--- src/rtl/draw_cmd_sched.sv ---
// draw_cmd_sched: plays a drawing-command list and dispatches draw commands to the shape engine one at a time
module draw_cmd_sched #(
  parameter int CMDW     = 40,
  parameter int ADDRW    = 8,
  parameter int LIST_LEN = 256
) (
  input  logic             clk_sys,
  input  logic             rst_sys,
  input  logic             start,
  input  logic             frame,
  output logic [ADDRW-1:0] list_addr,
  input  logic [CMDW-1:0]  list_data,
  output logic [CMDW-1:0]  cmd_data,
  output logic             cmd_start,
  input  logic             eng_busy,
  input  logic             eng_done,
  output logic             busy,
  output logic             done,
  output logic [ADDRW-1:0] cmd_count,
  output logic             err
);
  typedef enum logic [2:0] {IDLE, READ, DECODE, DISPATCH, ENGINE, WAITF, NEXT, FIN} state_t;
  localparam logic [ADDRW-1:0] LAST = ADDRW'(LIST_LEN - 1);
  localparam logic [ADDRW-1:0] CMAX = '1;
  state_t state, state_nx;
  logic [7:0] fcnt;
  logic [3:0] op;
  assign op        = list_data[CMDW-1:CMDW-4];
  assign cmd_start = state == DISPATCH && !eng_busy && !rst_sys;
  assign busy      = state != IDLE;
  assign done      = state == FIN;
  always_comb begin
    state_nx = state;
    case (state)
      IDLE:     state_nx = start ? READ : IDLE;
      READ:     state_nx = DECODE;
      DECODE:   state_nx = op == 4'd1 ? DISPATCH : op == 4'd2 ? WAITF : op == 4'd0 ? FIN : NEXT;
      DISPATCH: state_nx = eng_busy ? DISPATCH : ENGINE;
      ENGINE:   state_nx = eng_done ? NEXT : ENGINE;
      WAITF:    state_nx = fcnt == 8'd0 ? NEXT : WAITF;
      NEXT:     state_nx = list_addr == LAST ? FIN : READ;
      FIN:      state_nx = IDLE;
      default:  state_nx = IDLE;
    endcase
  end
  always_ff @(posedge clk_sys) begin
    if (rst_sys) begin
      state     <= IDLE;
      list_addr <= '0;
      cmd_data  <= '0;
      cmd_count <= '0;
      err       <= 1'b0;
      fcnt      <= '0;
    end else begin
      state <= state_nx;
      if (state == IDLE && start) begin
        list_addr <= '0;
        cmd_count <= '0;
        err       <= 1'b0;
      end
      if (state == DECODE && op == 4'd1) cmd_data <= list_data;
      if (state == DECODE && op == 4'd2) fcnt <= list_data[7:0] == 8'd0 ? 8'd1 : list_data[7:0];
      if (state == DECODE && op > 4'd3) err <= 1'b1;
      if (cmd_start && cmd_count != CMAX) cmd_count <= cmd_count + ADDRW'(1);
      if (state == WAITF && frame && fcnt != 8'd0) fcnt <= fcnt - 8'd1;
      if (state == NEXT && list_addr != LAST) list_addr <= list_addr + ADDRW'(1);
    end
  end
endmodule

--- config.mk ---
export PLATFORM = asap7
export DESIGN_NAME = draw_cmd_sched
export DESIGN_NICKNAME = d
export VERILOG_FILES = /design/src/rtl/draw_cmd_sched.sv
export SDC_FILE = /design/constraint.sdc
export NUM_CORES = 1
export LEC_CHECK = 0
export BUFFER_PORTS_ARGS = -buffer_cell BUFx2_ASAP7_75t_R
export CAP_MARGIN = 20
export CORE_MARGIN = 1.5
export CORE_UTILIZATION = 53
export CORNER = BC
export CTS_CLUSTER_SIZE = 14
export DETAILED_ROUTE_END_ITERATION = 6
export PLACE_DENSITY = 0.79
export SYNTH_ARGS = -nofsm -noshare
export SYNTH_HDL_FRONTEND = slang
export SYNTH_SLANG_ARGS = --single-unit
--- constraint.sdc ---
# times in ps, capacitances in fF
create_clock -name clk_sys -period 270 [get_ports clk_sys]
set_input_delay 13.5 -clock clk_sys [delete_from_list [all_inputs] [get_ports clk_sys]]
set_output_delay 13.5 -clock clk_sys [all_outputs]
set_load 0.5 [all_outputs]
* Yosys cells after proc, flatten, opt, wreduce, memory -nomap -nowiden *
Index checks and enable logic that the tools add are counted.

word-level totals
  bits in registers = 68
  input port bits = 46
  output and inout bits = 60
  logic and storage cells = 61

operators by class
  add/subtract/negate cells = 3
  $lt $le $gt $ge = 1
  equal/unequal tests = 12
  multiplexer cells = 17
  reduce and logical (&&, ||, !) cells = 22

operators by type and width
  cell                                                                             number
  8-bit two-way mux                                                                6
  3-bit case mux with 8 select lines                                               1
  8-bit by 1-bit adder with 8-bit output, second input constant                    2
  8-bit logical NOT                                                                2
  8-bit != test, second input constant                                             2
  3-bit equality test, second input constant                                       4
  1-bit logical AND                                                                10
  3-bit two-way mux                                                                3
  8-bit equality test, second input constant                                       1
  2-bit nonzero test                                                               4
  8-bit nonzero test                                                               1
  8-bit by 1-bit subtractor with 8-bit output, second input constant               1
  3-bit by 2-bit equality test with 1-bit output, second input constant            2
  2-bit two-way mux                                                                3
  4-bit by 1-bit equality test with 1-bit output, second input constant            1
  4-bit by 2-bit equality test with 1-bit output, second input constant            1
  4-bit by 2-bit greater-than comparator with 1-bit output, second input constant  1
  4-bit logical NOT                                                                1
  1-bit two-way mux                                                                4
  3-bit by 1-bit equality test with 1-bit output, second input constant            1
  3-bit logical NOT                                                                1
  3-bit nonzero test                                                               1
  1-bit logical NOT                                                                2

* Depth between registers and ports, before layout *
Gate-level depths: netlist of the first run.

  depth after elaboration = 5
  mapped depth = 7

* Least setup slack after synthesis of the first run *
OpenSTA, ideal clock, no wires.

  kind = register -> register
  start point = register list_addr[1]
  end point = register list_addr[2]
  setup time = 15.4 ps
  arrival time = 186.7 ps
  slack = 67.9 ps
  stages on the path, launching flop included = 7
  period minus slack after synthesis = 202.1 ps
  cells stage by stage = DFFHQNx1 -> BUFx6f -> OR5x1 -> OR4x2 -> AO21x2 -> OA211x2 -> NOR2x2

between the ends
  word-level cells in the longest chain between the ends = 3
  elaborated cells on any way between the ends = 5
  those cells by class = add/sub (1); eq/ne (1); mux (1); reduce/logical (2)

RTL lines
  what                                                                                            line  text
  start, declared                                                                                 11    output logic [ADDRW-1:0] list_addr,
  start signal, assigned                                                                          66    if (state == NEXT && list_addr != LAST) list_addr <= list_addr + ADDRW'(1);
  parallel branches: the longest is 3 deep, another holds 8-bit by 1-bit adder with 8-bit output  -

Several ways; the timed one is not identified.
A chain may end at the register's enable or synchronous reset.

* Worst setup path in the final report of the first run *
Ends and elaborated chain as after synthesis.

==> results.py, run 1 <==
metrics = {
    "status": {
        "status": "finished clean",
    },
    "clock_tree": {
        "cts_tree": "built",
        "clkSlewWorstSetupHoldPaths_ps": 31,
        "cts-buffers-inserted": 9,
        "htree_num_levels": 3,
        "clock-root-buffer": "BUFx2_ASAP7_75t_R",
        "cts-root-to-sink-buffers": 2,
        "cts_repair_resize_count": 0,
        "clk-insertion-delay-late_ps": 48,
        "clock-sinks": 68,
    },
    "setup_path": {
        "critical_path_class": "reg2reg",
        "crit_path_max_incr_delay_ps": 58,
        "crit_chain": "OR5x1 -> OR4x2 -> AO21x2 -> OA211x2 -> NOR2x2",
        "maximum_fanout_along_the_worst_path": 8,
        "worst_ep_arrival_time_ps": 254,
        "end_kind": "flip-flop",
        "slowest_stage": "DFFHQNx1_ASAP7_75t_R",
        "worst-endpoint-required_ps": 311,
        "worstPathBufferInverterCount": 0,
        "cp_startpoint_kind": "flip-flop",
        "cp_top_family": "simple AND/OR/NAND/NOR gates",
    },
    "drt": {
        "detailedRoute.firstIterationViolations": 94,
        "post_drt_wl_per_cell_um": 1.83,
        "dr.pass1.iters": 2,
        "totalWireLength_um": 1170,
        "remaining_drc_errors": 0,
        "wl_m2_um": 437,
        "m3_wirelength_um": 550,
        "wl_m4_um": 129,
        "routed-via-count": 4138,
        "post_drt_via_cell_ratio": 6.47,
        "count_of_nets_left_with_antenna_violations_after_detail_routing": 0,
    },
    "placed_design": {
        "post_dp_cell_area_um2": 56.8,
        "numPlacedInstances": 547,
        "hpwlAfterDp_um": 809,
        "gpl.final_weighted_congestion": 0.552,
        "place.port_buffers": 105,
    },
    "flow_run": {
        "drv.max_cap_violation_count": 0,
    },
    "layout": {
        "final-instance-count-excl-fill": 640,
        "most_common_library_cell_in_the_layout_ignoring_fill_and_taps": "BUFx2_ASAP7_75t_R",
        "drive_above_1_share_pct": 51.7,
        "nNetsFinal": 613,
        "multi_input_logic_area_um2": 23.5,
        "mostFrequentLayoutCells": "191 x BUFx2_ASAP7_75t_R, 68 x DFFHQNx1_ASAP7_75t_R, 67 x INVx1_ASAP7_75t_R, 43 x NAND2x1_ASAP7_75t_R, 43 x OA211x2_ASAP7_75t_R",
        "register_area_um2": 19.8,
        "synthToLayoutAreaGrowth_pct": 34.3,
        "fill_cells": 431,
        "antenna_cells_inserted": 0,
        "fin_area_um2": 64.8,
    },
    "synthesis": {
        "post_synth.cell_area_avg_um2": 0.125,
        "netlist_area_um2": 48.2,
        "synth_fp_nets": 433,
        "synth_seq_area_share_pct": 41.1,
        "synthesis.yosys.warnings": 1,
        "yosys_most_used_dff": "DFFHQNx1_ASAP7_75t_R",
        "ys_types": 36,
        "postSynthCellCount": 387,
        "synth-seq-cells": 68,
        "share_of_flip_flops_with_an_asynchronous_set_or_reset_pct": 0,
    },
    "pwr": {
        "power_frac_seq_pct": 48.1,
        "power_density_nw_per_um2": 12200,
        "total_power_w": 0.000788,
        "cellLeakagePower_nw": 42.0,
        "ir_worst_vdd_mv": 4.78,
        "share_comb_of_total_power_pct": 8.7,
        "power.clock.fraction_pct": 43.2,
        "total_switching_power_w": 0.000191,
        "p_int_w": 0.000597,
        "power.share.switching_pct": 24.3,
    },
    "global_routing": {
        "grtUsageTotal_pct": 9.08,
        "grt_pass1_wl_um": 1840,
        "grt_start_max_net_pins": 32,
        "number_of_global_route_vias_before_repair": 3986,
        "grt-ovfl-total": 0,
    },
    "sta": {
        "slew_headroom_pct": 73.2,
        "clock_skew_ps": 4.70,
        "report.final.hold_viol_count": 0,
        "setup_viol": 0,
        "final.hold.worst_slack_ps": 2.95,
        "tightestPinTransition_ps": 85.9,
        "finalCritPeriodShare_pct": 79.2,
        "finalMaxSlewViolations": 0,
        "fin_tns_setup_ps": 0,
        "unrepaired_setup_endpoints_after_global_routing": "false",
        "layout_min_cycle_time_ps": 214,
        "timing_limited_maximum_frequency_ghz": 4.68,
    },
    "min_path": {
        "hold_path.class": "in2reg",
    },
    "floorplanning": {
        "initial_utilization_pct": 55.3,
        "dieArea_um2": 157,
        "top_level_ports": 106,
        "core_area_um2": 87.2,
        "fp.dieH_um": 12.5,
        "row_count": 34,
        "die_w_um": 12.5,
    },
}
worst register-to-register path, delay by kind of cell (launching register included):
kind	cells	stage delay [ps]
AND/OR/NAND/NOR	3	94
AO/OA/AOI/OAI	2	55
flip-flops	1	58
synth_stat cells, types with 2 or more instances:
| cell type | n | area, um^2 |
|---|---|---|
| AND2x2_ASAP7_75t_R | 14 | 1.22 |
| AND3x1_ASAP7_75t_R | 13 | 1.14 |
| AND4x1_ASAP7_75t_R | 5 | 0.510 |
| AND5x1_ASAP7_75t_R | 2 | 0.233 |
| AO21x1_ASAP7_75t_R | 14 | 1.22 |
| AO221x1_ASAP7_75t_R | 2 | 0.292 |
| AO32x1_ASAP7_75t_R | 2 | 0.233 |
| AOI211x1_ASAP7_75t_R | 4 | 0.700 |
| AOI21x1_ASAP7_75t_R | 10 | 1.17 |
| BUFx2_ASAP7_75t_R | 16 | 1.17 |
| BUFx3_ASAP7_75t_R | 2 | 0.175 |
| BUFx6f_ASAP7_75t_R | 3 | 0.437 |
| DFFHQNx1_ASAP7_75t_R | 68 | 19.8 |
| INVx1_ASAP7_75t_R | 67 | 2.93 |
| INVx2_ASAP7_75t_R | 2 | 0.117 |
| NAND2x1_ASAP7_75t_R | 43 | 3.76 |
| NAND3x1_ASAP7_75t_R | 2 | 0.321 |
| NOR2x1_ASAP7_75t_R | 17 | 1.49 |
| OA211x2_ASAP7_75t_R | 43 | 5.02 |
| OA21x2_ASAP7_75t_R | 17 | 1.74 |
| OAI22x1_ASAP7_75t_R | 2 | 0.292 |
| OR2x2_ASAP7_75t_R | 4 | 0.350 |
| OR3x1_ASAP7_75t_R | 10 | 0.875 |
| OR3x4_ASAP7_75t_R | 2 | 0.262 |
| OR4x1_ASAP7_75t_R | 9 | 0.919 |
| OR5x1_ASAP7_75t_R | 3 | 0.350 |
| XNOR2x2_ASAP7_75t_R | 2 | 0.321 |
flip-flops by register name (all words and copies together), names as in the netlist:
name       count
cmd_count      8
list_addr      8
state          3
err            1
cmd_data      40
fcnt           8
layer usage:
metal	part of all wire [%]	track usage [%]	vias to the layer above
M5	4.3	2.53	0
M1	-	-	1667
M7	0	0	-
M3	47	18.3	264
M4	11	2.95	53
M6	0	0	0
M2	37	20.4	2154
timing repair:
action                    CTS  global route
hold endpoints to repair   51             0
hold buffers               77             0
setup buffers               0             0
stage by stage:
stage / setup slack, ps / utilization [%]
6_report: 56.1 / 74.2
5_1_grt: 50.4 / 74.2
4_1_cts: 57.3 / 74.2
3_5_place_dp: 56.3 / 65.1
3_3_place_gp: 59.2 / 65.1
2_1_floorplan: 67.9 / -
power by group through the flow:
stage,Combinational (W),Clock (W),Sequential (W)
final,0.0000682,0.000340,0.000379
after floorplan,0.0000235,0,0.000394
after CTS,0.0000676,0.000341,0.000379
after global placement,0.0000434,0,0.000394
after global routing,0.0000713,0.000352,0.000379
after detailed placement,0.0000436,0,0.000394
cell families after synthesis:
family | after synthesis | share of synthesized area [%]
flip-flops | 68 | 41.1
AND/OR/NAND/NOR | 128 | 24.8
XOR/XNOR | 2 | 0.665
buffers and inverters | 91 | 10.2
AO/OA/AOI/OAI | 98 | 23.2
layout make-up:
type | count | share of cell area [%]
Multi-Input combinational cell | 228 | 36.2
Sequential cell | 68 | 30.6
Timing Repair Buffer | 191 | 21.8
Inverter | 69 | 4.70
Tap cell | 68 | 3.06
Clock buffer | 12 | 2.72
Clock inverter | 4 | 0.900
final timing paths:
path / cells after the start / from / slack [ps] / end
worst max register to register: 5 / list_addr[1] / 56 / list_addr[2]
worst min register to register: 1 / cmd_data[36] / 38 / cmd_data[36]
worst max-delay path: 5 / list_addr[1] / 56 / list_addr[2]
worst min-delay path: 3 / rst_sys / 3 / list_addr[5]
Power figures use the tool's default switching activity.
==> run 2: changes to the inputs <==
- ABC_AREA: unset -> 1
- CORE_UTILIZATION: 53 -> 54
- PLACE_DENSITY: 0.79 -> 0.8
- clock period: 270 -> 200 ps (I/O delays scaled with it)
==> run 2 against run 1 <==
Net effect: total power rose by 34%; setup slack got worse by 49 ps; core utilization rose by 0.28 points; sequential share of layout area fell by 1.5 points; critical path type unchanged; largest cell class unchanged.
==> results.py, run 2 <==
metrics = {
    "drt": {
        "totalWireLength_um": 1180,
        "routed-via-count": 4280,
        "dr.pass1.iters": 2,
        "post_drt_via_cell_ratio": 6.23,
        "detailedRoute.firstIterationViolations": 56,
        "post_drt_wl_per_cell_um": 1.72,
        "remaining_drc_errors": 0,
        "count_of_nets_left_with_antenna_violations_after_detail_routing": 0,
    },
    "placed_design": {
        "place.port_buffers": 105,
        "gpl.final_weighted_congestion": 0.552,
        "hpwlAfterDp_um": 829,
    },
    "pwr": {
        "p_int_w": 0.000819,
        "power.clock.fraction_pct": 40.5,
        "total_switching_power_w": 0.000238,
        "total_power_w": 0.00106,
        "power_frac_seq_pct": 48.4,
        "power.share.switching_pct": 22.5,
        "ir_worst_vdd_mv": 5.91,
        "cellLeakagePower_nw": 45.2,
        "power_density_nw_per_um2": 15500,
        "share_comb_of_total_power_pct": 11.1,
    },
    "global_routing": {
        "grt_start_max_net_pins": 38,
        "grt-ovfl-total": 0,
        "grtUsageTotal_pct": 8.85,
        "grt_pass1_wl_um": 1910,
        "number_of_global_route_vias_before_repair": 4178,
    },
    "setup_path": {
        "critical_path.reg2reg.endpoint": "fcnt[4]",
        "worst_ep_arrival_time_ps": 226,
        "maximum_fanout_along_the_worst_path": 6,
        "cpMostUsedCell": "AOI21x1_ASAP7_75t_R",
        "reg2reg_slack_ps": 7,
        "rr_worst_depth": 8,
        "critical_path.reg2reg.startpoint": "state[1]",
        "crit_chain": "INVx4 -> AND3x1 -> BUFx3 -> NAND2x2 -> INVx2 -> AOI21x1 -> AOI21x1 -> AOI21x1",
        "slowest_stage": "DFFHQNx1_ASAP7_75t_R",
        "critical_path_class": "reg2reg",
        "worstPathBufferInverterCount": 3,
        "cp_top_family": "flip-flops",
        "worst-endpoint-required_ps": 233,
        "cp_startpoint_kind": "flip-flop",
        "crit_path_max_incr_delay_ps": 49,
        "end_kind": "flip-flop",
    },
    "layout": {
        "mostFrequentLayoutCells": "195 x BUFx2_ASAP7_75t_R, 85 x INVx1_ASAP7_75t_R, 79 x OA21x2_ASAP7_75t_R, 67 x DFFHQNx1_ASAP7_75t_R, 40 x NAND2x1_ASAP7_75t_R",
        "synthToLayoutAreaGrowth_pct": 33.4,
        "layout.core_utilization_pct": 74.5,
        "drive_above_1_share_pct": 51.9,
        "largest_register_ffs": 40,
        "registers.top_by_ff_count": "cmd_data",
        "fill_cells": 455,
        "most_common_library_cell_in_the_layout_ignoring_fill_and_taps": "BUFx2_ASAP7_75t_R",
        "nNetsFinal": 658,
        "antenna_cells_inserted": 0,
    },
    "sta": {
        "timing_limited_maximum_frequency_ghz": 5.19,
        "final.hold.worst_slack_ps": 2.07,
        "tightestPinTransition_ps": 62.3,
        "fin_tns_setup_ps": 0,
        "clock_skew_ps": 3.77,
        "report.final.hold_viol_count": 0,
        "unrepaired_setup_endpoints_after_global_routing": "false",
        "finalMaxSlewViolations": 0,
        "finalCritPeriodShare_pct": 96.3,
        "setup_viol": 0,
        "slew_headroom_pct": 80.5,
        "layout_min_cycle_time_ps": 193,
    },
    "flow_run": {
        "drv.max_cap_violation_count": 0,
    },
    "clock_tree": {
        "clk-insertion-delay-late_ps": 46,
        "cts_post_setup_buffers_inserted": 0,
        "clkSlewWorstSetupHoldPaths_ps": 26,
        "cts_tree": "built",
        "htree_num_levels": 3,
        "clock-root-buffer": "BUFx2_ASAP7_75t_R",
        "clock-sinks": 68,
        "cts-root-to-sink-buffers": 2,
        "cts-buffers-inserted": 9,
    },
    "synthesis": {
        "yosys.cell_count.top_type": "INVx1_ASAP7_75t_R",
        "synthDominantCellAreaShare_pct": 38.9,
        "post_synth.cell_area_avg_um2": 0.121,
        "netlist_area_um2": 51.0,
        "synth.top_cells.by_count": "85 x INVx1_ASAP7_75t_R, 79 x OA21x2_ASAP7_75t_R, 68 x DFFHQNx1_ASAP7_75t_R, 40 x NAND2x1_ASAP7_75t_R, 33 x AOI21x1_ASAP7_75t_R",
        "top_area_cells_in_the_synthesized_netlist": "DFFHQNx1_ASAP7_75t_R 39%, OA21x2_ASAP7_75t_R 16%, AOI21x1_ASAP7_75t_R 7.5%",
        "yosys_most_used_dff": "DFFHQNx1_ASAP7_75t_R",
        "synthesis.yosys.warnings": 1,
        "ys_types": 27,
        "synth_seq_area_share_pct": 38.9,
        "share_of_flip_flops_with_an_asynchronous_set_or_reset_pct": 0,
        "synth_area_leader_cell": "DFFHQNx1_ASAP7_75t_R",
        "postSynthCellCount": 422,
        "synth_fp_nets": 468,
        "synth-seq-cells": 68,
    },
    "floorplanning": {
        "initial_utilization_pct": 55.8,
        "top_level_ports": 106,
        "row_count": 35,
        "dieArea_um2": 162,
        "fp.dieH_um": 12.7,
        "die_w_um": 12.7,
        "core_area_um2": 91.3,
    },
    "min_path": {
        "hold_start": "list_data[1]",
        "hold_path.class": "in2reg",
        "holdPathEnd": "fcnt[1]",
        "hold-path-cell-count": 6,
    },
    "status": {
        "status": "finished clean",
    },
}
[run 2: cell count changes in the layout (fill, tap and decap cells not counted), sizes merged, moves of 8 or more]
cell and change:
AOI21 +23, INV +18, NOR2 +8, OA21 +62, OA211 -42, OAI21 +11, OR3 -12
[run 2: cell families after synthesis]
logic type / count (synthesis) / synth area share [%]
buffers and inverters: 105 / 10.7
AOI/OAI and AO/OA: 142 / 29.7
xor gates and xnor gates: 3 / 0.943
and+or+nand+nor: 104 / 19.7
DFF: 68 / 38.9
[run 2: worst max-delay path by stage]
| stage | start | to | slack (ps) | depth (start not counted) |
|---|---|---|---|---|
| detailed placement | state[2] | fcnt[3] | 13 | 7 |
| floorplan | fcnt[0] | fcnt[3] | 15 | 8 |
| global route | state[2] | cmd_start | 1 | 4 |
| CTS | state[2] | cmd_start | 2 | 4 |
| global placement | state[1] | fcnt[3] | 15 | 8 |
| finish | state[1] | fcnt[4] | 7 | 8 |
[run 2: through the flow]
stage,worst slack (ps),instances,area [um^2]
2_1_floorplan,14.8,422,51.0
3_3_place_gp,15.0,592,60.3
3_5_place_dp,12.6,592,60.3
4_1_cts,2.46,683,67.8
5_1_grt,1.14,687,68.1
6_report,7.48,687,68.1
[run 2: cell type report]
class	instances	area, um^2	share of cell area, %
Clock buffer	15	1.94	2.85
Timing Repair Buffer	195	14.5	21.3
Tap cell	70	2.04	3.00
Multi-Input combinational cell	249	25.7	37.8
Clock inverter	1	0.0729	0.107
Inverter	89	3.98	5.85
Sequential cell	68	19.8	29.1
[run 2: timing repair]
item | 4_1_cts | 5_1_grt
gates resized for setup | 0 | 1
setup endpoints to repair | 0 | 1
hold buffers | 75 | 4
hold endpoints to repair | 47 | 4
[run 2: metal layers]
layer / track usage (%) / wire length [um] / vias to the layer above
M1: - / - / 1718
M2: 19.3 / 457 / 2234
M3: 17.3 / 546 / 269
M4: 3.21 / 116 / 59
M5: 3.47 / 60 / 0
M6: 0 / 0 / 0
M7: 0 / 0 / -
[run 2: worst min-delay path, stage by stage]
cell and delay (ps):
BUFx2_ASAP7_75t_R 11, BUFx2_ASAP7_75t_R 13, INVx1_ASAP7_75t_R 8, OAI21x1_ASAP7_75t_R 7
OAI21x1_ASAP7_75t_R 6, AOI21x1_ASAP7_75t_R 6
[run 2: power groups by stage]
stage | logic (W) | clock network, W | registers, W
floorplan | 0.0000547 | 0 | 0.000533
global route | 0.000123 | 0.000445 | 0.000512
global placement | 0.0000815 | 0 | 0.000532
detailed placement | 0.0000821 | 0 | 0.000532
finish | 0.000118 | 0.000428 | 0.000511
CTS | 0.000115 | 0.000429 | 0.000511
==> run 3: changes to the inputs <==
- ABC_AREA: 1 -> unset
- CORE_UTILIZATION: 54 -> 53
- PLACE_DENSITY: 0.8 -> 0.79
==> run 3 against run 2 <==
Net effect: combinational power down 18%; first-iteration DRC count rose to 2.6 times the previous value; global-route usage increased by 0.19 points; clock-buffer cell count is the same; critical endpoint is now cmd_start; largest power group unchanged.
==> results.py, run 3 (same netlist as run 1, synthesis figures left out) <==
metrics = {
    "status": {
        "status": "finished clean",
    },
    "min_path": {
        "hold_start": "list_data[4]",
        "hold-path-cell-count": 5,
        "holdPathEnd": "fcnt[4]",
        "hold_path.class": "in2reg",
    },
    "clock_tree": {
        "cts_tree": "built",
        "clock-sinks": 68,
        "clock-root-buffer": "BUFx2_ASAP7_75t_R",
        "clk-insertion-delay-late_ps": 46,
        "htree_num_levels": 3,
        "cts-root-to-sink-buffers": 2,
        "clkSlewWorstSetupHoldPaths_ps": 27,
        "cts-buffers-inserted": 9,
    },
    "sta": {
        "clock_skew_ps": 4.45,
        "setup_viol": 0,
        "layout_min_cycle_time_ps": 195,
        "report.final.hold_viol_count": 0,
        "slew_headroom_pct": 79.2,
        "tightestPinTransition_ps": 66.5,
        "fin_tns_setup_ps": 0,
        "timing_limited_maximum_frequency_ghz": 5.14,
        "finalCritPeriodShare_pct": 97.3,
        "finalMaxSlewViolations": 0,
    },
    "layout": {
        "fin_area_um2": 66.3,
        "nNetsFinal": 633,
        "mostFrequentLayoutCells": "189 x BUFx2_ASAP7_75t_R, 67 x INVx1_ASAP7_75t_R, 66 x DFFHQNx1_ASAP7_75t_R, 43 x NAND2x1_ASAP7_75t_R, 43 x OA211x2_ASAP7_75t_R",
        "fill_cells": 398,
        "most_common_library_cell_in_the_layout_ignoring_fill_and_taps": "BUFx2_ASAP7_75t_R",
        "drive_above_1_share_pct": 53.7,
        "antenna_cells_inserted": 0,
        "registers.top_by_ff_count": "cmd_data",
        "synthToLayoutAreaGrowth_pct": 37.5,
        "largest_register_ffs": 40,
    },
    "floorplanning": {
        "die_w_um": 12.5,
        "top_level_ports": 106,
        "dieArea_um2": 157,
        "initial_utilization_pct": 55.3,
        "row_count": 34,
        "fp.dieH_um": 12.5,
        "core_area_um2": 87.2,
    },
    "setup_path": {
        "critical_path.reg2reg.endpoint": "fcnt[3]",
        "slowest_stage": "DFFHQNx2_ASAP7_75t_R",
        "rr_worst_depth": 5,
        "worst-endpoint-required_ps": 190,
        "end_kind": "output pin",
        "crit_chain": "BUFx6f -> OR5x1 -> INVx2 -> BUFx3",
        "reg2reg_slack_ps": 6,
        "worstPathBufferInverterCount": 3,
        "worst_ep_arrival_time_ps": 185,
        "crit_path_max_incr_delay_ps": 52,
        "critical_path_class": "reg2out",
        "maximum_fanout_along_the_worst_path": 5,
        "cp_top_family": "flip-flops",
        "cp_startpoint_kind": "flip-flop",
        "critical_path.reg2reg.startpoint": "state[2]",
    },
    "drt": {
        "remaining_drc_errors": 0,
        "post_drt_wl_per_cell_um": 1.80,
        "post_drt_via_cell_ratio": 6.44,
        "detailedRoute.firstIterationViolations": 148,
        "count_of_nets_left_with_antenna_violations_after_detail_routing": 0,
        "routed-via-count": 4250,
        "dr.pass1.iters": 4,
        "totalWireLength_um": 1190,
    },
    "pwr": {
        "ir_worst_vdd_mv": 6.78,
        "cellLeakagePower_nw": 44.9,
        "power_density_nw_per_um2": 15500,
        "total_power_w": 0.00103,
    },
    "global_routing": {
        "grt-ovfl-total": 0,
        "grt_pass1_wl_um": 1840,
        "grt_start_max_net_pins": 51,
        "number_of_global_route_vias_before_repair": 4003,
        "grtUsageTotal_pct": 9.04,
    },
    "flow_run": {
        "drv.max_cap_violation_count": 0,
    },
    "placed_design": {
        "post_dp_cell_area_um2": 58.4,
        "hpwlAfterDp_um": 830,
        "place.port_buffers": 105,
        "gpl.final_weighted_congestion": 0.569,
    },
}
==> run 3: layout make-up <==
type                       instances  area, um^2  share of cell area [%]
multi-input combinational        228        23.5                    35.4
clock inverter                     1      0.0729                   0.110
tap                               68        1.98                    2.99
sequential                        68        19.9                    29.9
inverter                          69        3.05                    4.60
clock buffer                      15        1.87                    2.81
timing repair buffer             211        16.0                    24.2
==> run 3: tightest hold or removal path, cell delays in order <==
cell and delay [ps]:
BUFx2_ASAP7_75t_R 11, BUFx2_ASAP7_75t_R 13, BUFx2_ASAP7_75t_R 14, AOI22x1_ASAP7_75t_R 8
AOI21x1_ASAP7_75t_R 7
==> run 3: through the flow <==
step                util (%)  cells  setup slack [ps]  hold slack (ps)
floorplan                  -    387             -2.10             5.26
global placement        67.0    564              5.59             28.9
detailed placement      67.0    564              4.39             28.9
CTS                     75.6    656              2.23             1.65
global route            76.0    660           -0.0560             2.66
finish                  76.0    660              5.49             3.62
==> run 3: routing by layer <==
metal,up-vias,wire length (um),GRT usage (%),part of all wire (%)
M7,-,0,0,0
M6,0,0,0,0
M5,0,60,3.12,5.1
M4,57,124,2.98,10
M3,268,546,18.0,46
M2,2218,455,20.0,38
M1,1707,-,-,-
==> run 3: power breakdown <==
part,leakage [nW],internal [W],total [W],switching (W)
registers,11.3,0.000511,0.000512,0.00000146
clock network,1.57,0.000226,0.000418,0.000191
logic,32.0,0.0000556,0.0000966,0.0000410
total,44.9,0.000792,0.00103,0.000234
==> run 3: worst max path at each step <==
stage	startpoint	endpoint	slack, ps	cells past startpoint
after CTS	state[0]	cmd_start	2	4
after floorplan	list_addr[1]	list_addr[2]	-2	6
after global placement	state[0]	cmd_count[3]	6	6
final	state[0]	cmd_start	5	4
after detailed placement	state[0]	cmd_count[3]	4	6
after global routing	state[0]	cmd_start	-0.06	4
==> run 3: timing repair <==
item,in CTS,in global routing
hold endpoints to repair,51,0
setup endpoints to repair,1,1
pin swaps,0,1
resized for setup,2,1
hold buffers,75,0
gates cloned,0,0
setup buffers,1,4
